This run uses the IHP SG13G2 PDK with a modified .lib file. The gates' delay, capacitance and power values were changed, so the results differ from those of the original IHP SG13G2. The other PDK files (.lef, .gds, wire RC) are unchanged.

### src/rtl/uart_tx_sched_if.sv
// TileLink-style request/response channel used by uart_tx_sched to reach the UART
// register block: A carries address/data writes and reads, D returns read data.
interface tilelink;
    logic        a_valid;
    logic        a_ready;
    logic [3:0]  a_address;
    logic [31:0] a_data;
    logic        d_valid;
    logic        d_ready;
    logic [31:0] d_data;

    // Both channels: a beat transfers on a rising edge where valid && ready;
    // the source holds its payload stable while valid is high and ready is low.
    modport master (
        output a_valid, a_address, a_data, d_ready,
        input  a_ready, d_valid, d_data
    );

    modport slave (
        input  a_valid, a_address, a_data, d_ready,
        output a_ready, d_valid, d_data
    );
endinterface

### src/rtl/uart_tx_sched.sv
// Byte FIFO feeding a UART transmit register over a tilelink master port.
// Define UART_TX_SCHED_POLL_EN to poll the UART status register (Tx-Full) before each write.
module uart_tx_sched #(
    parameter int          DEPTH     = 8,
    parameter logic [31:0] INIT_CTRL = 32'h3
) (
    input  logic                     clk,
    input  logic                     rst_n,
    input  logic                     in_valid,
    output logic                     in_ready,
    input  logic [7:0]               in_data,
    output logic [$clog2(DEPTH):0]   count,
    output logic                     busy,
    tilelink.master                  bus,
    output logic [2:0]               dbg_state
);

    localparam int PTR_W = $clog2(DEPTH);
    localparam int CNT_W = PTR_W + 1;
    localparam logic [PTR_W-1:0] PTR_ONE  = PTR_W'(1);
    localparam logic [CNT_W-1:0] CNT_ONE  = CNT_W'(1);
    localparam logic [CNT_W-1:0] CNT_FULL = CNT_W'(DEPTH);

    localparam logic [3:0] ADDR_TX   = 4'h4;
    localparam logic [3:0] ADDR_STAT = 4'h8;
    localparam logic [3:0] ADDR_CTRL = 4'hc;

    typedef enum logic [2:0] {
        S_INIT   = 3'd0,
        S_IDLE   = 3'd1,
        S_STAT_A = 3'd2,
        S_STAT_D = 3'd3,
        S_TX_A   = 3'd4,
        S_GAP    = 3'd5
    } state_t;

    state_t             state_q, state_d;
    logic               init_go_q, init_go_d;
    logic [PTR_W-1:0]   wr_ptr_q, wr_ptr_d;
    logic [PTR_W-1:0]   rd_ptr_q, rd_ptr_d;
    logic [CNT_W-1:0]   count_q, count_d;
    logic [7:0]         mem_q [DEPTH];
    logic [7:0]         mem_d [DEPTH];

    logic               push;
    logic               pop;
    logic               a_valid;
    logic [3:0]         a_address;
    logic [31:0]        a_data;
    logic               d_ready;

    // Only d_data[3] matters to the poll; the rest of the response is ignored.
    logic unused_bus;
    assign unused_bus = ^{bus.d_valid, bus.d_data};

    assign in_ready  = (count_q != CNT_FULL);
    assign push      = in_valid && in_ready;
    assign count     = count_q;
    assign busy      = (count_q != '0) || (state_q != S_IDLE);
    assign dbg_state = state_q;

    assign bus.a_valid   = a_valid;
    assign bus.a_address = a_address;
    assign bus.a_data    = a_data;
    assign bus.d_ready   = d_ready;

    always_comb begin
        state_d   = state_q;
        init_go_d = 1'b1;
        a_valid   = 1'b0;
        a_address = 4'h0;
        a_data    = 32'h0;
        d_ready   = 1'b0;
        pop       = 1'b0;
        case (state_q)
            S_INIT: begin
                // init_go_q keeps the control write off the bus until the first edge after reset.
                a_valid   = init_go_q;
                a_address = ADDR_CTRL;
                a_data    = INIT_CTRL;
                if (init_go_q && bus.a_ready) begin
                    state_d = S_GAP;
                end
            end
            S_IDLE: begin
                if (count_q != '0) begin
`ifdef UART_TX_SCHED_POLL_EN
                    state_d = S_STAT_A;
`else
                    state_d = S_TX_A;
`endif
                end
            end
`ifdef UART_TX_SCHED_POLL_EN
            S_STAT_A: begin
                a_valid   = 1'b1;
                a_address = ADDR_STAT;
                if (bus.a_ready) begin
                    state_d = S_STAT_D;
                end
            end
            S_STAT_D: begin
                d_ready = 1'b1;
                if (bus.d_valid) begin
                    state_d = bus.d_data[3] ? S_STAT_A : S_TX_A;
                end
            end
`endif
            S_TX_A: begin
                a_valid   = 1'b1;
                a_address = ADDR_TX;
                a_data    = {24'h0, mem_q[rd_ptr_q]};
                if (bus.a_ready) begin
                    pop     = 1'b1;
                    state_d = S_GAP;
                end
            end
            S_GAP: begin
                state_d = S_IDLE;
            end
            default: begin
                state_d = S_INIT;
            end
        endcase
    end

    always_comb begin
        wr_ptr_d = wr_ptr_q;
        rd_ptr_d = rd_ptr_q;
        count_d  = count_q;
        mem_d    = mem_q;
        if (push) begin
            mem_d[wr_ptr_q] = in_data;
            wr_ptr_d        = wr_ptr_q + PTR_ONE;
        end
        if (pop) begin
            rd_ptr_d = rd_ptr_q + PTR_ONE;
        end
        case ({push, pop})
            2'b10:   count_d = count_q + CNT_ONE;
            2'b01:   count_d = count_q - CNT_ONE;
            default: count_d = count_q;
        endcase
    end

    always_ff @(posedge clk or negedge rst_n) begin
        if (!rst_n) begin
            state_q   <= S_INIT;
            init_go_q <= 1'b0;
            wr_ptr_q  <= '0;
            rd_ptr_q  <= '0;
            count_q   <= '0;
        end else begin
            state_q   <= state_d;
            init_go_q <= init_go_d;
            wr_ptr_q  <= wr_ptr_d;
            rd_ptr_q  <= rd_ptr_d;
            count_q   <= count_d;
        end
    end

    // Storage needs no reset: only entries between the pointers are ever read.
    always_ff @(posedge clk) begin
        mem_q <= mem_d;
    end

endmodule

### src/flat_wrapper.sv
// flat-port wrapper written by rule: the top's interface ports become plain ports
module uart_tx_sched_flat 
#(
    parameter int          DEPTH     = 8,
    parameter logic [31:0] INIT_CTRL = 32'h3
)
  (clk, rst_n, in_valid, in_ready, in_data, count, busy, dbg_state, bus_a_valid, bus_a_address, bus_a_data, bus_d_ready, bus_a_ready, bus_d_valid, bus_d_data);
  tilelink bus_i ();
  input  logic clk;
  input  logic rst_n;
  input  logic in_valid;
  output logic in_ready;
  input  logic [7:0] in_data;
  output logic [$clog2(DEPTH):0] count;
  output logic busy;
  output logic [2:0] dbg_state;
  output wire logic [$bits(bus_i.a_valid)-1:0] bus_a_valid;
  output wire logic [$bits(bus_i.a_address)-1:0] bus_a_address;
  output wire logic [$bits(bus_i.a_data)-1:0] bus_a_data;
  output wire logic [$bits(bus_i.d_ready)-1:0] bus_d_ready;
  input wire logic [$bits(bus_i.a_ready)-1:0] bus_a_ready;
  input wire logic [$bits(bus_i.d_valid)-1:0] bus_d_valid;
  input wire logic [$bits(bus_i.d_data)-1:0] bus_d_data;
  assign bus_a_valid = bus_i.a_valid;
  assign bus_a_address = bus_i.a_address;
  assign bus_a_data = bus_i.a_data;
  assign bus_d_ready = bus_i.d_ready;
  assign bus_i.a_ready = bus_a_ready;
  assign bus_i.d_valid = bus_d_valid;
  assign bus_i.d_data = bus_d_data;
  uart_tx_sched #(.DEPTH(DEPTH), .INIT_CTRL(INIT_CTRL)) u_core (.clk(clk), .rst_n(rst_n), .in_valid(in_valid), .in_ready(in_ready), .in_data(in_data), .count(count), .busy(busy), .bus(bus_i), .dbg_state(dbg_state));
endmodule
### config.mk
export PLATFORM = ihp-sg13g2
export DESIGN_NAME = uart_tx_sched_flat
export DESIGN_NICKNAME = d
export VERILOG_FILES = /design/src/rtl/uart_tx_sched_if.sv /design/src/rtl/uart_tx_sched.sv /design/src/flat_wrapper.sv
export SDC_FILE = /design/constraint.sdc
export NUM_CORES = 1
export LEC_CHECK = 0
export BUFFER_PORTS_ARGS = -buffer_cell sg13g2_buf_2
export CAP_MARGIN = 20
export CORE_MARGIN = 20
export CORE_UTILIZATION = 40
export DETAILED_ROUTE_END_ITERATION = 16
export GPL_TIMING_DRIVEN = 0
export LIB_FILES = /design/modified/sg13g2_stdcell_typ_1p20V_25C.lib
export SETUP_SLACK_MARGIN = 0.15
export SLEW_MARGIN = 5
export SYNTH_ARGS = -nofsm -noshare
export SYNTH_HDL_FRONTEND = slang
export SYNTH_SLANG_ARGS = --single-unit
### constraint.sdc
create_clock -name clk -period 0.8 [get_ports clk]
set_input_delay 0.08 -clock clk [delete_from_list [all_inputs] [get_ports clk]]
set_output_delay 0.08 -clock clk [all_outputs]
set_load 0.05 [all_outputs]
### ihp-sg13g2_excerpts/config.mk
# Some lines of ihp-sg13g2/config.mk
# The design's config.mk overrides what is set with ?=.
export DONT_USE_CELLS += \
sg13g2_lgcp_1 \
sg13g2_sighold \
sg13g2_slgcp_1 \
sg13g2_dfrbp_2
export MIN_ROUTING_LAYER    ?= Metal2
export MAX_ROUTING_LAYER    ?= Metal5
### ihp-sg13g2_excerpts/tech.lef
# Some lines of ihp-sg13g2/lef/sg13g2_tech.lef
LAYER Metal1
  TYPE ROUTING ;
  DIRECTION HORIZONTAL ;
  PITCH 0.42 ;
  WIDTH 0.16 ;
END Metal1
LAYER Metal2
  TYPE ROUTING ;
  DIRECTION VERTICAL ;
  PITCH 0.48 ;
  WIDTH 0.20 ;
END Metal2
LAYER Metal3
  TYPE ROUTING ;
  DIRECTION HORIZONTAL ;
  PITCH 0.42 ;
  WIDTH 0.20 ;
END Metal3
LAYER Metal4
  TYPE ROUTING ;
  DIRECTION VERTICAL ;
  PITCH 0.48 ;
  WIDTH 0.20 ;
END Metal4
LAYER Metal5
  TYPE ROUTING ;
  DIRECTION HORIZONTAL ;
  PITCH 0.42 ;
  WIDTH 0.20 ;
END Metal5
# Some lines of ihp-sg13g2/lef/sg13g2_stdcell.lef
SITE CoreSite
  CLASS CORE ;
  SIZE 0.48 BY 3.78 ;
END CoreSite
### ihp-sg13g2_excerpts/setRC.tcl
# Some lines of ihp-sg13g2/setRC.tcl
# Resistance in kohm and capacitance in pF, per um of wire. Final timing uses extracted values instead.
set_layer_rc -layer Metal2 -resistance 2.53519E-03 -capacitance 1.69121E-04
set_layer_rc -layer Metal3 -resistance 1.54329E-03 -capacitance 1.82832E-04
set_layer_rc -layer Metal4 -resistance 6.31424E-04 -capacitance 1.66454E-04
set_layer_rc -layer Metal5 -resistance 6.84051E-04 -capacitance 8.57431E-05
set_wire_rc -signal -resistance 2.07259E-03 -capacitance 1.73072E-04
set_wire_rc -clock -resistance 2.48603E-03 -capacitance 1.44812E-04
### ihp-sg13g2_excerpts/modified/cells.lib
/* Modified .lib (not the original IHP SG13G2 values) */
/* An excerpt, not the whole library; the values are the modified ones that the flow read. Cells:
   for some kinds of gate, the type with the most instances after synthesis of run 1. It also covers
   part of the worst setup path after synthesis of run 1. Some of that path's arcs have their delay
   table, with only the index points near the path's slews and loads. Of an arc's conditions, only
   those that set its delay on the path are kept. The other tables are samples, cut to their first
   index points. Other cells, attributes and tables are omitted. */
/* /design/modified/sg13g2_stdcell_typ_1p20V_25C.lib (modified) */
library (sg13g2_stdcell_typ_1p20V_25C) {
  delay_model : table_lookup;
  capacitive_load_unit (1,pf);
  leakage_power_unit : "1pW";
  time_unit : "1ns";
  voltage_unit : "1V";
  nom_voltage : 1.2;
  power_lut_template (POWER_7x7ds1) {
    variable_1 : input_transition_time;
    variable_2 : total_output_net_capacitance;
  }
  lu_table_template (TIMING_DELAY_7x7ds1) {
    variable_1 : input_net_transition;
    variable_2 : total_output_net_capacitance;
  }
  power_lut_template (passive_POWER_7x1ds1) {
    variable_1 : input_transition_time;
  }
  cell (sg13g2_a21oi_1) {
    area : 9.072;
    cell_leakage_power : 77.8444;
    pin (Y) {
      direction : "output";
      function : "!((A1*A2)+B1)";
      timing () {
        related_pin : "B1";
        timing_sense : negative_unate;
        timing_type : combinational;
        when : "(A1 * !A2)";
        cell_rise (TIMING_DELAY_7x7ds1) {
          index_1 ("0.0186, 0.0966");
          index_2 ("0.039, 0.0648");
          values ( \
            "0.158391, 0.246478", \
            "0.179328, 0.267686" \
          );
        }
      }
    }
    pin (A1) {
      direction : "input";
      capacitance : 0.00241114;
    }
    pin (A2) {
      direction : "input";
      capacitance : 0.00243959;
    }
    pin (B1) {
      direction : "input";
      capacitance : 0.00230263;
    }
  }
  cell (sg13g2_and4_1) {
    area : 14.5152;
    cell_leakage_power : 148.871;
    pin (X) {
      direction : "output";
      function : "(A*B*C*D)";
      timing () {
        related_pin : "A";
        timing_sense : positive_unate;
        timing_type : combinational;
        cell_rise (TIMING_DELAY_7x7ds1) {
          index_1 ("0.0186, 0.0966, 0.174");
          index_2 ("0.001, 0.0234, 0.039");
          values ( \
            "0.11037, 0.19075, 0.234951", \
            "0.139544, 0.220591, 0.264713", \
            "0.163372, 0.245308, 0.289724" \
          );
        }
      }
    }
    pin (A) {
      direction : "input";
      capacitance : 0.00168254;
    }
    pin (B) {
      direction : "input";
      capacitance : 0.00177201;
    }
    pin (C) {
      direction : "input";
      capacitance : 0.00176874;
    }
    pin (D) {
      direction : "input";
      capacitance : 0.0017744;
    }
  }
  cell (sg13g2_buf_1) {
    area : 7.2576;
    cell_leakage_power : 58.468;
    pin (X) {
      direction : "output";
      function : "A";
      internal_power () {
        related_pin : "A";
        rise_power (POWER_7x7ds1) {
          index_1 ("0.0186, 0.0966");
          index_2 ("0.001, 0.0234");
          values ( \
            "0.00680016, 0.00728806", \
            "0.00647723, 0.00687714" \
          );
        }
      }
    }
    pin (A) {
      direction : "input";
      capacitance : 0.00172018;
    }
  }
  cell (sg13g2_buf_2) {
    area : 9.072;
    pin (X) {
      direction : "output";
      function : "A";
      timing () {
        related_pin : "A";
        timing_sense : positive_unate;
        timing_type : combinational;
        cell_fall (TIMING_DELAY_7x7ds1) {
          index_1 ("0.0966, 0.174");
          index_2 ("0.001, 0.0468");
          values ( \
            "0.0953821, 0.156946", \
            "0.118758, 0.182189" \
          );
        }
      }
    }
    pin (A) {
      direction : "input";
      capacitance : 0.00199064;
    }
  }
  cell (sg13g2_dfrbpq_1) {
    area : 48.9888;
    cell_leakage_power : 255.258;
    pin (Q) {
      direction : "output";
      function : "IQ";
      timing () {
        related_pin : "CLK";
        timing_sense : non_unate;
        timing_type : rising_edge;
        cell_fall (TIMING_DELAY_7x7ds1) {
          index_1 ("0.0186, 0.0966");
          index_2 ("0.039, 0.0648, 0.108");
          values ( \
            "0.146239, 0.180515, 0.237872", \
            "0.168962, 0.203221, 0.260486" \
          );
        }
      }
    }
    pin (CLK) {
      direction : "input";
      capacitance : 0.00249271;
      internal_power () {
        rise_power (passive_POWER_7x1ds1) {
          index_1 ("0.0186, 0.0966, 0.174");
          values ( \
            "0.00751182, 0.00724914, 0.00726709" \
          );
        }
      }
    }
    pin (D) {
      direction : "input";
      capacitance : 0.00127766;
    }
    pin (RESET_B) {
      direction : "input";
      capacitance : 0.00457799;
    }
    ff (IQ,IQN) {
      clear : "RESET_B'";
      clocked_on : "CLK";
      next_state : "D";
    }
  }
  cell (sg13g2_inv_1) {
    area : 5.4432;
    cell_leakage_power : 44.1022;
    pin (Y) {
      direction : "output";
      function : "!(A)";
      timing () {
        related_pin : "A";
        timing_sense : negative_unate;
        timing_type : combinational;
        cell_rise (TIMING_DELAY_7x7ds1) {
          index_1 ("0.0186, 0.0966");
          index_2 ("0.039, 0.0648, 0.108");
          values ( \
            "0.126856, 0.19752, 0.315716", \
            "0.170619, 0.241511, 0.359814" \
          );
        }
      }
    }
    pin (A) {
      direction : "input";
      capacitance : 0.00289612;
    }
  }
  cell (sg13g2_mux2_1) {
    area : 18.144;
    cell_leakage_power : 192.144;
    pin (X) {
      direction : "output";
      function : "(!S*A0)+(S*A1)";
      timing () {
        related_pin : "A0";
        timing_sense : positive_unate;
        timing_type : combinational;
        cell_rise (TIMING_DELAY_7x7ds1) {
          index_1 ("0.0186, 0.0966, 0.174");
          index_2 ("0.001, 0.0234");
          values ( \
            "0.0676534, 0.128128", \
            "0.0980647, 0.158824", \
            "0.118759, 0.180283" \
          );
        }
      }
      internal_power () {
        related_pin : "S";
        rise_power (POWER_7x7ds1) {
          index_1 ("0.0186, 0.0966, 0.174");
          index_2 ("0.001, 0.0234, 0.039");
          values ( \
            "0.0106198, 0.0110651, 0.0110973", \
            "0.010513, 0.0109357, 0.011004", \
            "0.0104764, 0.0108163, 0.0108884" \
          );
        }
      }
    }
    pin (A0) {
      direction : "input";
      capacitance : 0.00214102;
    }
    pin (A1) {
      direction : "input";
      capacitance : 0.00222115;
    }
    pin (S) {
      direction : "input";
      capacitance : 0.00388874;
    }
  }
  cell (sg13g2_nand2_1) {
    area : 7.2576;
    cell_leakage_power : 41.4353;
    pin (Y) {
      direction : "output";
      function : "!(A*B)";
      timing () {
        related_pin : "A";
        timing_sense : negative_unate;
        timing_type : combinational;
        cell_fall (TIMING_DELAY_7x7ds1) {
          index_1 ("0.0966, 0.174, 0.3294");
          index_2 ("0.001, 0.0234, 0.039");
          values ( \
            "0.0301708, 0.0943914, 0.131201", \
            "0.0374904, 0.114683, 0.154008", \
            "0.0475004, 0.146578, 0.192712" \
          );
        }
      }
    }
    pin (A) {
      direction : "input";
      capacitance : 0.00190471;
    }
    pin (B) {
      direction : "input";
      capacitance : 0.00196556;
    }
  }
  cell (sg13g2_nor2b_1) {
    area : 9.072;
    cell_leakage_power : 67.7342;
    pin (Y) {
      direction : "output";
      function : "!(A+!B_N)";
      timing () {
        related_pin : "A";
        timing_sense : negative_unate;
        timing_type : combinational;
        cell_rise (TIMING_DELAY_7x7ds1) {
          index_1 ("0.0186, 0.0966");
          index_2 ("0.001, 0.0234, 0.039");
          values ( \
            "0.0201335, 0.0958102, 0.147206", \
            "0.0332048, 0.115915, 0.167377" \
          );
        }
      }
    }
    pin (A) {
      direction : "input";
      capacitance : 0.00251419;
    }
    pin (B_N) {
      direction : "input";
      capacitance : 0.0019487;
    }
  }
  cell (sg13g2_o21ai_1) {
    area : 9.072;
    cell_leakage_power : 106.378;
    pin (Y) {
      direction : "output";
      function : "!((A1+A2)*B1)";
      timing () {
        related_pin : "A1";
        timing_sense : negative_unate;
        timing_type : combinational;
        cell_rise (TIMING_DELAY_7x7ds1) {
          index_1 ("0.0186, 0.0966, 0.174");
          index_2 ("0.001, 0.0234, 0.039");
          values ( \
            "0.062831, 0.210209, 0.311125", \
            "0.0896274, 0.24067, 0.341852", \
            "0.107051, 0.266739, 0.368291" \
          );
        }
      }
    }
    pin (A1) {
      direction : "input";
      capacitance : 0.00252866;
    }
    pin (A2) {
      direction : "input";
      capacitance : 0.00250545;
    }
    pin (B1) {
      direction : "input";
      capacitance : 0.00240722;
    }
  }
  cell (sg13g2_or4_2) {
    area : 16.3296;
    cell_leakage_power : 134.367;
    pin (X) {
      direction : "output";
      function : "(A+B+C+D)";
      timing () {
        related_pin : "A";
        timing_sense : positive_unate;
        timing_type : combinational;
        cell_rise (TIMING_DELAY_7x7ds1) {
          index_1 ("0.0186, 0.0966");
          index_2 ("0.001, 0.0468");
          values ( \
            "0.0489604, 0.0966023", \
            "0.0775524, 0.125352" \
          );
        }
      }
    }
    pin (A) {
      direction : "input";
      capacitance : 0.00187458;
    }
    pin (B) {
      direction : "input";
      capacitance : 0.00182144;
    }
    pin (C) {
      direction : "input";
      capacitance : 0.00179835;
    }
    pin (D) {
      direction : "input";
      capacitance : 0.00173598;
    }
  }
  cell (sg13g2_tiehi) {
    area : 7.2576;
    cell_leakage_power : 44.1302;
    pin (L_HI) {
      direction : "output";
      function : "1";
    }
  }
  cell (sg13g2_xnor2_1) {
    area : 14.5152;
    cell_leakage_power : 157.761;
    pin (Y) {
      direction : "output";
      function : "!(A^B)";
      timing () {
        related_pin : "A";
        timing_sense : non_unate;
        timing_type : combinational;
        cell_rise (TIMING_DELAY_7x7ds1) {
          index_1 ("0.0186, 0.0966, 0.174");
          index_2 ("0.001, 0.0234, 0.039");
          values ( \
            "0.0304618, 0.104392, 0.154754", \
            "0.0458852, 0.122406, 0.172972", \
            "0.0554664, 0.137966, 0.188968" \
          );
        }
      }
    }
    pin (A) {
      direction : "input";
      capacitance : 0.00466609;
    }
    pin (B) {
      direction : "input";
      capacitance : 0.0042233;
    }
  }
}
(results with the modified .lib)
# == Word level (Yosys, flattened, before mapping) ==
# Cells that the tools add are included.
# word_totals
reg_bits,78
# classes
bitwise,2
eq_ne,10
n_mux,16
n_addsub,4
reduce_logical,8
magnitude_cmp,3
# ops
op,count
64-bit bitwise mux,1
8-bit binary-select mux with 3-bit select,1
8-bit demux with 3-bit select,1
8-bit two-way mux,3
4-bit case mux with 2 select lines,2
8-bit case mux with 2 select lines,1
3-bit case mux with 4 select lines,1
3-bit two-way mux,3
"4-bit >= comparator, second input constant",2
3-bit NOT with 4-bit output,2
"3-bit by 1-bit adder with 3-bit output, second input constant",2
"3-bit == test, second input constant",2
"4-bit by 1-bit adder with 4-bit output, second input constant",1
"4-bit by 1-bit less-than comparator with 1-bit output, second input constant",1
"2-bit by 1-bit inequality test with 1-bit output, second input constant",2
"4-bit inequality test, second input constant",1
4-bit nonzero test,1
"4-bit by 1-bit subtractor with 4-bit output, second input constant",1
"3-bit by 1-bit == test with 1-bit output, second input constant",1
1-bit logical AND,3
3-bit logical NOT,1
"3-bit by 1-bit inequality test with 1-bit output, second input constant",1
3-bit AND reduction,1
"2-bit by 1-bit == test with 1-bit output, second input constant",1
6 further kinds,7

# == Depth between registers and ports, before layout ==
# Gate-level depths: netlist of run 1.
# depth
word_depth,6
depth_mapped,6

# == Least setup slack after synthesis of run 1 ==
# No wires, ideal clock.
# synth_path
kind,register to output
startpoint,register u_core.state_q[0] (netlist: u_core.dbg_state[0])
endpoint,output bus_a_data[2]
path_buffers,1
path_slack_ns,-0.045
t_arrival_ns,0.765
path_stages_with_launch,5
cell_sequence,dfrbpq_1 buf_2 inv_1 nand2_1 a21oi_1
# synth_between
elab_chain_cells,2
elab_cells_between_ends,3
classes_between,eq/ne: 1; mux: 1; reduce/logical: 1
# synth_lines
item,line,rtl
"start, declared",uart_tx_sched.sv:37,"state_t state_q, state_d;"
"start signal, assigned",uart_tx_sched.sv:154,state_q <= state_d;
3-bit == test or 3-bit logical NOT (tied branches),uart_tx_sched.sv:75,case (state_q)
8-bit case mux with 2 select lines (*),uart_tx_sched.sv:75,
"end, declared",flat_wrapper.sv:19,output wire logic [$bits(bus_i.a_data)-1:0] bus_a_data;
# Mark *: on every way between the ends. The rest lies on a longest branch, timed or not.

# == Final worst setup path of run 1 ==
# layout_path
startpoint,register u_core.rd_ptr_q[0]
endpoint,output bus_a_data[2]
# layout_between
elab_chain_cells,5
# layout_lines
item,line,rtl
"start, declared",uart_tx_sched.sv:40,"logic [PTR_W-1:0] rd_ptr_q, rd_ptr_d;"
"start signal, assigned",uart_tx_sched.sv:157,rd_ptr_q <= rd_ptr_d;
3-bit NOT with 4-bit output (implied by the code),uart_tx_sched.sv:112,"a_data = {24'h0, mem_q[rd_ptr_q]};"
8-bit binary-select mux with 3-bit select,uart_tx_sched.sv:112,
8-bit two-way mux (implied by the code) (2 in a row),uart_tx_sched.sv:112,
8-bit case mux with 2 select lines,uart_tx_sched.sv:75,
# No other way between the ends. The select of a mux whose other input is x is not followed.

# == Use of the excerpt's cells after synthesis of run 1 ==
# synth_cell_usage
lib_cell,count,area_um2
dfrbpq_1,77,3772.1
mux2_1,64,1161.2
buf_1,31,225.0
a21oi_1,15,136.1
nand2_1,12,87.1
buf_2,11,99.8
o21ai_1,10,90.7
xnor2_1,8,116.1
inv_1,8,43.5
nor2b_1,4,36.3
and4_1,3,43.5
or4_2,1,16.3
tiehi,1,7.3
other types (19),56,1072.3
all cells,301,6907.4

# == Worst setup path after synthesis of run 1, arc by arc ==
# No wires, ideal clock.
# synth_launch
kind,register to output
launch_clk_at_ns,0.0000
# synth_path_arcs
lib_cell,pins,edge_in_out,input_transition_ns,load_pF,cell_delay_ns
dfrbpq_1,CLK -> Q,rise -> fall,0.0000,0.0520,0.1580
buf_2,A -> X,fall -> fall,0.0982,0.0232,0.1257
inv_1,A -> Y,fall -> rise,0.0487,0.0539,0.1845
nand2_1,A -> Y,rise -> fall,0.2220,0.0135,0.0873
a21oi_1,B1 -> Y,fall -> rise,0.0686,0.0500,0.2095
# synth_capture
t_arrival_ns,0.7651
t_required_ns,0.7200
path_slack_ns,-0.0451

(results with the modified .lib)
==> out/qor.yml, run 1 <==
status: "finished with violations"
violations: "max-fanout violations, negative setup slack"
period_minus_slack_ns: 1.08
grtUsageTotal_pct: 6.59
yosysWarnings: 1
num_vias: 2704
min_to: "u_core.count[2]"
hold_viol_final: 0
cp_max_fo: 4
final_common_cell: "dfrbpq_1"
netlist.area_leader.share_pct: 54.6
routabilityCongestion: 0.493
clock_latency_ns: 0.29
dpl_cell_area_sq_um: 8140
cts_tree: "done"
first_pass_iters: 4
drc: 0
design_area_sq_um: 10000
clk_pin_slew_worst_paths_ns: 0.03
die_w_um: 171
layout_common_cells: "71 x dfrbpq_1, 65 x tiehi, 64 x mux2_1"
rows: 34
rr_startpoint: "u_core.count[0]"
ys_types: 32
internal_power_uw: 13800
combPwrFrac_pct: 51.4
rsz0062_at_grt: "yes"
synth_top_area_cell: "dfrbpq_1"
crit_path_frequent_cell: "buf_16"
nNetsFinal: 541
switching_share_pct: 26.3
area_growth_pct: 45.4
synth_flop_cell: "dfrbpq_1"
total_leakage_power_uw: 0.373
arrival_ns: 1.00
yosysSeqAreaShare_pct: 54.6
fin_tns_setup_ns: -6.42
r2r_end: "u_core.mem_q[0]"
taps: 0
fmax_ghz: 0.929
overflow: 0
crit_start: "u_core.rd_ptr_q[0]"
totalWireLength_um: 14000
ys_ff_latch: 77
io_buffers: 30
fp.dieH_um: 171
first_global_vias: 2833
dr.first_iter.drc_count: 105
cp_cell_sequence: "buf_8, buf_16, buf_16, buf_16, mux4_1, nand2_1, a21oi_2, buf_8"
dp_hpwl_um: 8840
root_buffer: "buf_4"
ant_nets: 0
antenna_cells: 0
slew_viol_final: 0
grt_start_max_net_pins: 17
cp_slowest_stage_delay_ns: 0.16
r2r_slack_ns: -0.13
tightest_slew_ns: 0.229
holdPathStages: 4
critical_path.top_delay_family: "buffers and inverters"
pwr-share-seq_pct: 32.0
path_class: "register to primary output"
core_sq_um: 16800
clock_path_buffers: 2
worst_hold_path_type: "input port to register"
syn_avg_cell_area_sq_um: 22.9
endpoint_kind: "primary output"
netlist_instances: 301
r2r_cells: 9
layout-drive-gt1-share_pct: 24.8
p_clk_share_pct: 16.6
viasPerCell: 5.32
setup_viol: 82
drv_fanout: 1
peakVddDrop_mv: 38.8
pin_count: 92
cts-buffers-inserted: 17
worst_ep_required_time_ns: 0.72
h-tree-depth: 4
antenna_found_initial: 0
cts_num_sinks: 77
slowest_stage: "mux4_1"
power_density_nw_per_um2: 1860
start_util_pct: 41.0
fin_crit_sh_pct: 135
critPathBufInv: 5
grt_pass1_wl_um: 20700
hp-start: "in_valid"
wl_per_cell_um: 27.6
p_sw_uw: 4900
drv_cap: 0
slew_headroom_pct: 90.9
syn_area_sq_um: 6910
synth_area_leaders: "dfrbpq_1 55%, mux2_1 17%, mux4_1 8.8%"
post-route-worst-setup-slack_ns: -0.276
critPathLaunchType: "register"
die_area_sq_um: 29400
finalClockSkew_ns: 0.00468
-- per-layer routing --
| metal | vias to the layer above | part of all wire (%) | wire (um) | global-route usage [%] |
|---|---|---|---|---|
| Metal5 | - | 0 | 0 | 0 |
| Metal4 | 0 | 1.3 | 184 | 0.110 |
| Metal1 | 1435 | - | - | - |
| Metal2 | 1240 | 57 | 8010 | 17.5 |
| Metal3 | 29 | 42 | 5820 | 9.70 |
-- worst max-delay path by stage --
stage,slack [ns],cells past startpoint,endpoint
2_1_floorplan,0.08,6,u_core.mem_q[0]
3_3_place_gp,-0.08,5,bus_a_data[6]
3_5_place_dp,-0.60,8,bus_a_data[5]
4_1_cts,-0.29,8,bus_a_data[2]
5_1_grt,-0.34,8,bus_a_data[2]
6_report,-0.28,8,bus_a_data[2]
-- repair_timing --
item                                   4_1_cts  5_1_grt
pin swaps                                   10        8
setup buffers                               29        4
setup endpoints to repair                   90       94
endpoints found under the hold margin       67        0
resized for setup                           94       31
hold buffers                                 9        0
-- metrics by stage --
| stage | std cells | util [%] | setup WS (ns) | hold WS, ns | power [uW] |
|---|---|---|---|---|---|
| 2_1_floorplan | 392 | - | 0.0766 | 0.138 | 10900 |
| 6_report | 508 | 59.7 | -0.276 | 0.0366 | 18700 |
| 3_5_place_dp | 435 | 48.4 | -0.604 | 0.181 | 12500 |
| 4_1_cts | 504 | 57.9 | -0.294 | 0.0209 | 17900 |
| 5_1_grt | 508 | 59.7 | -0.343 | 0.0277 | 19500 |
| 3_3_place_gp | 422 | 47.8 | -0.0805 | 0.178 | 12200 |
-- cell usage after synthesis (5+ instances only) --
| library cell | number |
|---|---|
| dfrbpq_1 | 77 |
| mux2_1 | 64 |
| buf_1 | 31 |
| mux4_1 | 16 |
| a21oi_1 | 15 |
| nand2_1 | 12 |
| buf_2 | 11 |
| o21ai_1 | 10 |
| inv_1 | 8 |
| xnor2_1 | 8 |
| nand2b_1 | 7 |
| nand4_1 | 5 |
-- final cells by class --
class | instances | area (sq um)
buffer | 47 | 635
multi-input combinational | 166 | 2730
inverter | 9 | 68.9
sequential | 77 | 3780
clock buffer | 31 | 515
tie | 93 | 675
fill | 798 | 6790
timing repair buffer | 85 | 1640
-- cells by family (layout without fill, tap and decap cells) --
group,count (synthesis),after routing,share of synthesized area (%)
AND/OR/NAND/NOR,49,49,6.91
flip-flops,77,77,54.6
multiplexers,80,80,25.6
AO/OA/AOI/OAI,29,29,4.07
XOR/XNOR,8,8,1.68
buffers and inverters,56,172,6.88
other,2,93,0.210
-- power by group through the flow --
stage	clock [uW]	combinational (uW)	sequential, uW
after global routing	3310	10100	6140
after CTS	3140	8780	5960
final	3100	9600	5970
after global placement	0	6220	5960
after floorplan	0	4880	5980
after detailed placement	0	6480	5980
-- worst register-to-register path, stage delays in order (launching register included) --
cell	delay, ns
dfrbpq_2	0.12
buf_8	0.07
nor3_2	0.02
buf_2	0.07
a21oi_2	0.05
buf_8	0.08
buf_16	0.06
and4_1	0.14
buf_8	0.10
mux2_1	0.14
-- sequential cells by signal, indices dropped and copies added, names as in the netlist --
register,cells
u_core.mem_q,64
u_core.count,4
u_core.rd_ptr_q,3
u_core.wr_ptr_q,3
u_core.dbg_state,2
u_core.init_go_q,1
Note: power is estimated with default switching activity, not from simulation.
==> inputs of run 2 (changes only) <==
--- a/config.mk
+++ b/config.mk
@@ -7,7 +7,6 @@
 export LEC_CHECK = 0
 export BUFFER_PORTS_ARGS = -buffer_cell sg13g2_buf_2
 export CAP_MARGIN = 20
-export CORE_MARGIN = 20
 export CORE_UTILIZATION = 40
 export DETAILED_ROUTE_END_ITERATION = 16
 export GPL_TIMING_DRIVEN = 0
(results with the modified .lib)
==> run 2 against run 1 <==
  * The run still ends with max-fanout violations, negative setup slack unresolved
  * Design area increased by 0.11%
  * Worst setup slack improved by 0.0043 ns
  * Critical path type unchanged
  * Clock skew about the same
  * Worst hold slack better by 0.0019 ns
==> out/qor.yml, run 2 (synthesis results as in run 1) <==
worst_ep_required_time_ns: 0.72  # about the same
holdPathStages: 4  # unchanged
die_w_um: 166  # -2.9%
peakVddDrop_mv: 24.9  # -36%
ant_nets: 0  # unchanged
fp.dieH_um: 166  # -2.9%
hold_viol_final: 0  # unchanged
arrival_ns: 0.99  # about the same
layout_common_cells: "70 x dfrbpq_1, 66 x buf_1, 65 x tiehi"
start_util_pct: 41.0  # unchanged
worst_hold_path_type: "input port to register"
fmax_ghz: 0.933  # +0.40%
fin_tns_setup_ns: -2.54  # +3.87 ns
r2r_slack_ns: -0.04  # +0.09 ns
first_pass_iters: 4  # unchanged
largest_reg_flops: 64  # unchanged
largest-register: "u_core.mem_q"
tightest_slew_ns: 0.226  # -0.00324 ns
grt_start_max_net_pins: 17  # unchanged
drc: 0  # unchanged
io_buffers: 30  # unchanged
taps: 0  # unchanged
cts_tree: "done"
h-tree-depth: 4  # unchanged
dr.first_iter.drc_count: 146  # +39%
clk_pin_slew_worst_paths_ns: 0.03  # about the same
min_to: "u_core.count[2]"
power_density_nw_per_um2: 1840  # -1.2%
post-route-worst-setup-slack_ns: -0.272  # +0.00433 ns
design_area_sq_um: 10100  # +0.11%
grtUsageTotal_pct: 6.76  # +0.17 points
violations: "max-fanout violations, negative setup slack"
grt_util_metal2_pct: 17.7  # +0.23 points
setup_viol: 51  # -38%
dpl_cell_area_sq_um: 8140  # unchanged
cp_max_fo: 6  # +2
path_class: "register to primary output"
viasPerCell: 5.26  # -1.1%
pin_count: 92  # unchanged
pre_cts_ws_ns: -0.592  # +0.0124 ns
clock_path_buffers: 2  # unchanged
finalClockSkew_ns: 0.00516  # +0.000473 ns
status: "finished with violations"
layout-drive-gt1-share_pct: 24.1  # -0.68 points
nNetsFinal: 546  # +0.92%
period_minus_slack_ns: 1.07  # -0.00433 ns
drv_fanout: 1  # unchanged
slew_headroom_pct: 91.0  # +0.13 points
slew_viol_final: 0  # unchanged
clock_latency_ns: 0.29  # about the same
die_area_sq_um: 27700  # -5.7%
dp_hpwl_um: 8860  # +0.18%
grt_use_metal3_pct: 10.1  # +0.45 points
gr-usage-metal4_pct: 0.0655  # -0.045 points
rsz0062_at_grt: "yes"
overflow: 0  # unchanged
antenna_cells: 0  # unchanged
r2r_cells: 8  # -1
fin_crit_sh_pct: 134  # -0.54 points
routabilityCongestion: 0.523  # +6.3%
num_vias: 2705  # +0.037%
core_sq_um: 16800  # unchanged
first_global_vias: 2876  # +1.5%
root_buffer: "buf_4"
rows: 34  # unchanged
antenna_found_initial: 0  # unchanged
drv_cap: 0  # unchanged
busiest_layer: "Metal2"
endpoint_kind: "primary output"
cts-buffers-inserted: 17  # unchanged
rr_startpoint: "u_core.count[0]"
total_leakage_power_uw: 0.368  # -1.2%
cts_num_sinks: 77  # unchanged
final_common_cell: "dfrbpq_1"
wl_per_cell_um: 26.4  # -4.5%
grt_pass1_wl_um: 20700  # about the same
hp-start: "in_valid"
totalWireLength_um: 13600  # -3.3%
r2r_end: "u_core.mem_q[5]"
critPathLaunchType: "register"
area_growth_pct: 45.6
-- run 2: worst max-delay path, stage by stage (launching register included) --
cell	delay, ns
dfrbpq_1	0.10
buf_8	0.07
buf_16	0.07
buf_16	0.07
buf_16	0.07
mux4_1	0.17
nand2_1	0.03
a21oi_2	0.04
buf_8	0.08
-- run 2: timing repair --
action / CTS / global route
gates resized for setup: 89 / 30
hold endpoints to repair: 67 / 0
setup buffers: 27 / 11
pin swaps: 11 / 9
hold buffers: 9 / 0
setup endpoints to repair: 90 / 94
-- run 2: power breakdown --
group	internal, uW	switching (uW)
clock	2140	960
combinational	6130	3250
sequential	5350	639
-- run 2: how the worst max path moves through the flow --
stage | from | to | slack [ns] | depth (start not counted)
CTS | u_core.rd_ptr_q[0] | bus_a_data[4] | -0.30 | 8
global placement | u_core.rd_ptr_q[2] | bus_a_data[6] | -0.05 | 5
global route | u_core.rd_ptr_q[0] | bus_a_data[2] | -0.35 | 8
detailed placement | u_core.rd_ptr_q[0] | bus_a_data[4] | -0.59 | 8
finish | u_core.rd_ptr_q[0] | bus_a_data[4] | -0.27 | 8
floorplan | u_core.count[2] | u_core.mem_q[0] | 0.08 | 6
-- run 2: routing by layer --
layer / part of all wire [%] / wire [um]
Metal2: 56 / 7570
Metal4: 2.5 / 338
Metal3: 42 / 5650
Metal5: 0 / 0
-- run 2: final cells by class --
class	count	area (sq um)
clock buffer	32	523
multi-input combinational	166	2720
buffer	47	671
sequential	77	3780
inverter	9	68.9
tie	93	675
timing repair buffer	90	1610
fill	824	6780
-- run 2: stage by stage --
stage	hold WS (ns)	total power [uW]	std cells	utilization (%)
2_1_floorplan	0.138	10900	392	-
3_3_place_gp	0.177	12100	422	47.8
3_5_place_dp	0.192	12500	435	48.4
4_1_cts	0.0141	17900	503	57.8
5_1_grt	0.0283	19400	514	59.7
6_report	0.0385	18500	514	59.7
==> inputs of run 3 (changes only) <==
--- a/config.mk
+++ b/config.mk
@@ -11,6 +11,7 @@
 export DETAILED_ROUTE_END_ITERATION = 16
 export GPL_TIMING_DRIVEN = 0
 export LIB_FILES = /design/modified/sg13g2_stdcell_typ_1p20V_25C.lib
+export REMOVE_ABC_BUFFERS = 1
 export SETUP_SLACK_MARGIN = 0.15
 export SLEW_MARGIN = 5
 export SYNTH_ARGS = -nofsm -noshare
(results with the modified .lib)
==> run 3 against run 2 <==
  * The run still ends with max-fanout violations, negative setup slack unresolved
  * Critical path type unchanged
  * Die area did not move
  * Total power rose by 1.8%
  * Combinational power rose by 5.5%
  * First-iteration DRC count rose by 70%
  * Highest routed layer is now Metal5
  * Design area fell by 0.58%
==> out/qor.yml, run 3 (synthesis results as in run 1) <==
ant_nets: 0  # unchanged
peakVddDrop_mv: 16.7  # -33%
first_global_vias: 2709  # -5.8%
totalWireLength_um: 14500  # +6.6%
utilization_pct: 59.4  # -0.34 points
slowest_stage: "dfrbpq_1"
cp.depth: 7  # -1
post-route-worst-setup-slack_ns: -0.232  # +0.0402 ns
p_sw_uw: 5040  # +3.9%
antenna_found_initial: 0  # unchanged
first_pass_iters: 5  # +1
arrival_ns: 0.95  # -0.04 ns
taps: 0  # unchanged
cts-buffers-inserted: 17  # unchanged
endpoint: "bus_a_data[0]"
highest_layer: "Metal5"
dr.first_iter.drc_count: 248  # +70%
cts_num_sinks: 77  # unchanged
layout-drive-gt1-share_pct: 28.2  # +4.1 points
grtUsageTotal_pct: 6.30  # -0.46 points
critPathBufInv: 3  # -2
pin_count: 92  # unchanged
core_sq_um: 16800  # unchanged
endpoint_kind: "primary output"
fmax_ghz: 0.969  # +3.9%
dp_hpwl_um: 8040  # -9.2%
clock_latency_ns: 0.30  # about the same
power_density_nw_per_um2: 1880  # +2.4%
switching_share_pct: 26.8  # +0.54 points
status: "finished with violations"
cts_tree: "done"
rr_startpoint: "u_core.count[0]"
cp_slowest_stage_delay_ns: 0.14  # -0.03 ns
viasPerCell: 5.83  # +11%
violations: "max-fanout violations, negative setup slack"
drc: 0  # unchanged
fp.dieH_um: 166  # unchanged
crit_path_frequent_cell: "buf_8"
hold_viol_final: 0  # unchanged
clock_path_buffers: 2  # unchanged
tightest_slew_ns: 0.241  # +0.0156 ns
rsz0062_at_grt: "yes"
fin_crit_sh_pct: 129  # -5.0 points
worst_ep_required_time_ns: 0.72  # about the same
num_vias: 2788  # +3.1%
r2r_end: "u_core.mem_q[22]"
final_common_cell: "dfrbpq_1"
critical_path.top_delay_family: "buffers and inverters"
cp_max_fo: 8  # +2
antenna_cells: 0  # unchanged
crit_start: "u_core.rd_ptr_q[2]"
wl_metal3_um: 5790  # +2.5%
combPwrFrac_pct: 52.7  # +1.9 points
cp_cell_sequence: "buf_8, buf_8, mux4_1, nor2b_2, a21oi_2, a21oi_2, buf_8"
overflow: 0  # unchanged
routabilityCongestion: 0.537  # +2.7%
area_growth_pct: 44.8
wl_per_cell_um: 30.2  # +15%
critPathLaunchType: "register"
pwr-share-seq_pct: 32.1  # -0.3 points
setup_viol: 77  # +51%
wl_metal2_um: 8220  # +8.7%
pre_cts_ws_ns: -0.440  # +0.152 ns
grt_start_max_net_pins: 17  # unchanged
layout_common_cells: "72 x dfrbpq_1, 65 x tiehi, 64 x mux2_1"
start_util_pct: 41.0  # unchanged
routed-wl-metal4_um: 431  # +28%
internal_power_uw: 13800  # +1.1%
rows: 34  # unchanged
total_leakage_power_uw: 0.382  # +3.9%
drv_cap: 0  # unchanged
drv_fanout: 1  # unchanged
slew_viol_final: 0  # unchanged
period_minus_slack_ns: 1.03  # -0.0402 ns
root_buffer: "buf_4"
r2r_slack_ns: -0.11  # -0.07 ns
die_area_sq_um: 27700  # unchanged
largest_reg_flops: 64  # unchanged
die_w_um: 166  # unchanged
path_class: "register to primary output"
r2r_cells: 8  # unchanged
clk_pin_slew_worst_paths_ns: 0.03  # about the same
slew_headroom_pct: 90.4  # -0.62 points
nNetsFinal: 522  # -4.4%
p_clk_share_pct: 15.2  # -1.6 points
finalClockSkew_ns: 0.00726  # +0.00210 ns
io_buffers: 30  # unchanged
grt_pass1_wl_um: 19200  # -7.2%
h-tree-depth: 4  # unchanged
largest-register: "u_core.mem_q"
worst_hold_path_type: "input port to register"
## run 3: stage by stage
stage / total power (uW) / instances / instance area [sq um] / TNS [ns] / hold slack (ns)
6_report: 18800 / 478 / 10000 / -5.37 / 0.0383
5_1_grt: 19600 / 478 / 10000 / -8.90 / 0.0163
2_1_floorplan: 10200 / 345 / 7140 / -0.796 / 0.138
3_3_place_gp: 11400 / 375 / 7420 / -8.83 / 0.173
3_5_place_dp: 11700 / 393 / 7550 / -23.83 / 0.183
4_1_cts: 17100 / 443 / 9220 / -3.62 / -0.00155
## run 3: layer usage
| layer | vias to the layer above | GRT usage [%] |
|---|---|---|
| Metal1 | 1386 | - |
| Metal2 | 1318 | 16.6 |
| Metal3 | 82 | 9.39 |
| Metal4 | 2 | 0 |
| Metal5 | - | 0 |
## run 3: worst min-delay path by stage
stage,startpoint,endpoint,slack (ns),cells past startpoint
global route,bus_a_ready,u_core.rd_ptr_q[0],0.02,4
floorplan,rst_n,u_core.count[0],0.14,0
CTS,bus_a_ready,u_core.rd_ptr_q[0],-0.002,4
finish,bus_a_ready,u_core.rd_ptr_q[0],0.04,4
detailed placement,u_core.wr_ptr_q[2],u_core.wr_ptr_q[2],0.18,1
global placement,u_core.wr_ptr_q[2],u_core.wr_ptr_q[2],0.17,1
## run 3: timing repair
| action | in CTS | in global routing |
|---|---|---|
| hold buffers | 9 | 0 |
| endpoints found under the setup margin | 92 | 91 |
| pin swaps | 15 | 18 |
| gates resized for setup | 134 | 56 |
| endpoints found under the hold margin | 67 | 0 |
| setup buffers | 21 | 35 |
## run 3: power groups by stage
stage	clock network (uW)	logic (uW)	registers (uW)
floorplan	0	3950	6210
global placement	0	5050	6350
detailed placement	0	5740	5970
CTS	2870	8280	5980
global route	3080	10400	6180
finish	2860	9900	6030
## run 3: cell type report
type / count / area [sq um]
fill: 764 / 6840
sequential: 77 / 3780
multi-input combinational: 166 / 2740
timing repair buffer: 113 / 2290
tie: 93 / 675
clock buffer: 20 / 435
inverter: 9 / 81.6
## run 3: tightest hold or removal path: stages
cell and delay [ns]:
buf_2 0.06, nand3b_1 0.05, buf_8 0.09, xnor2_1 0.03
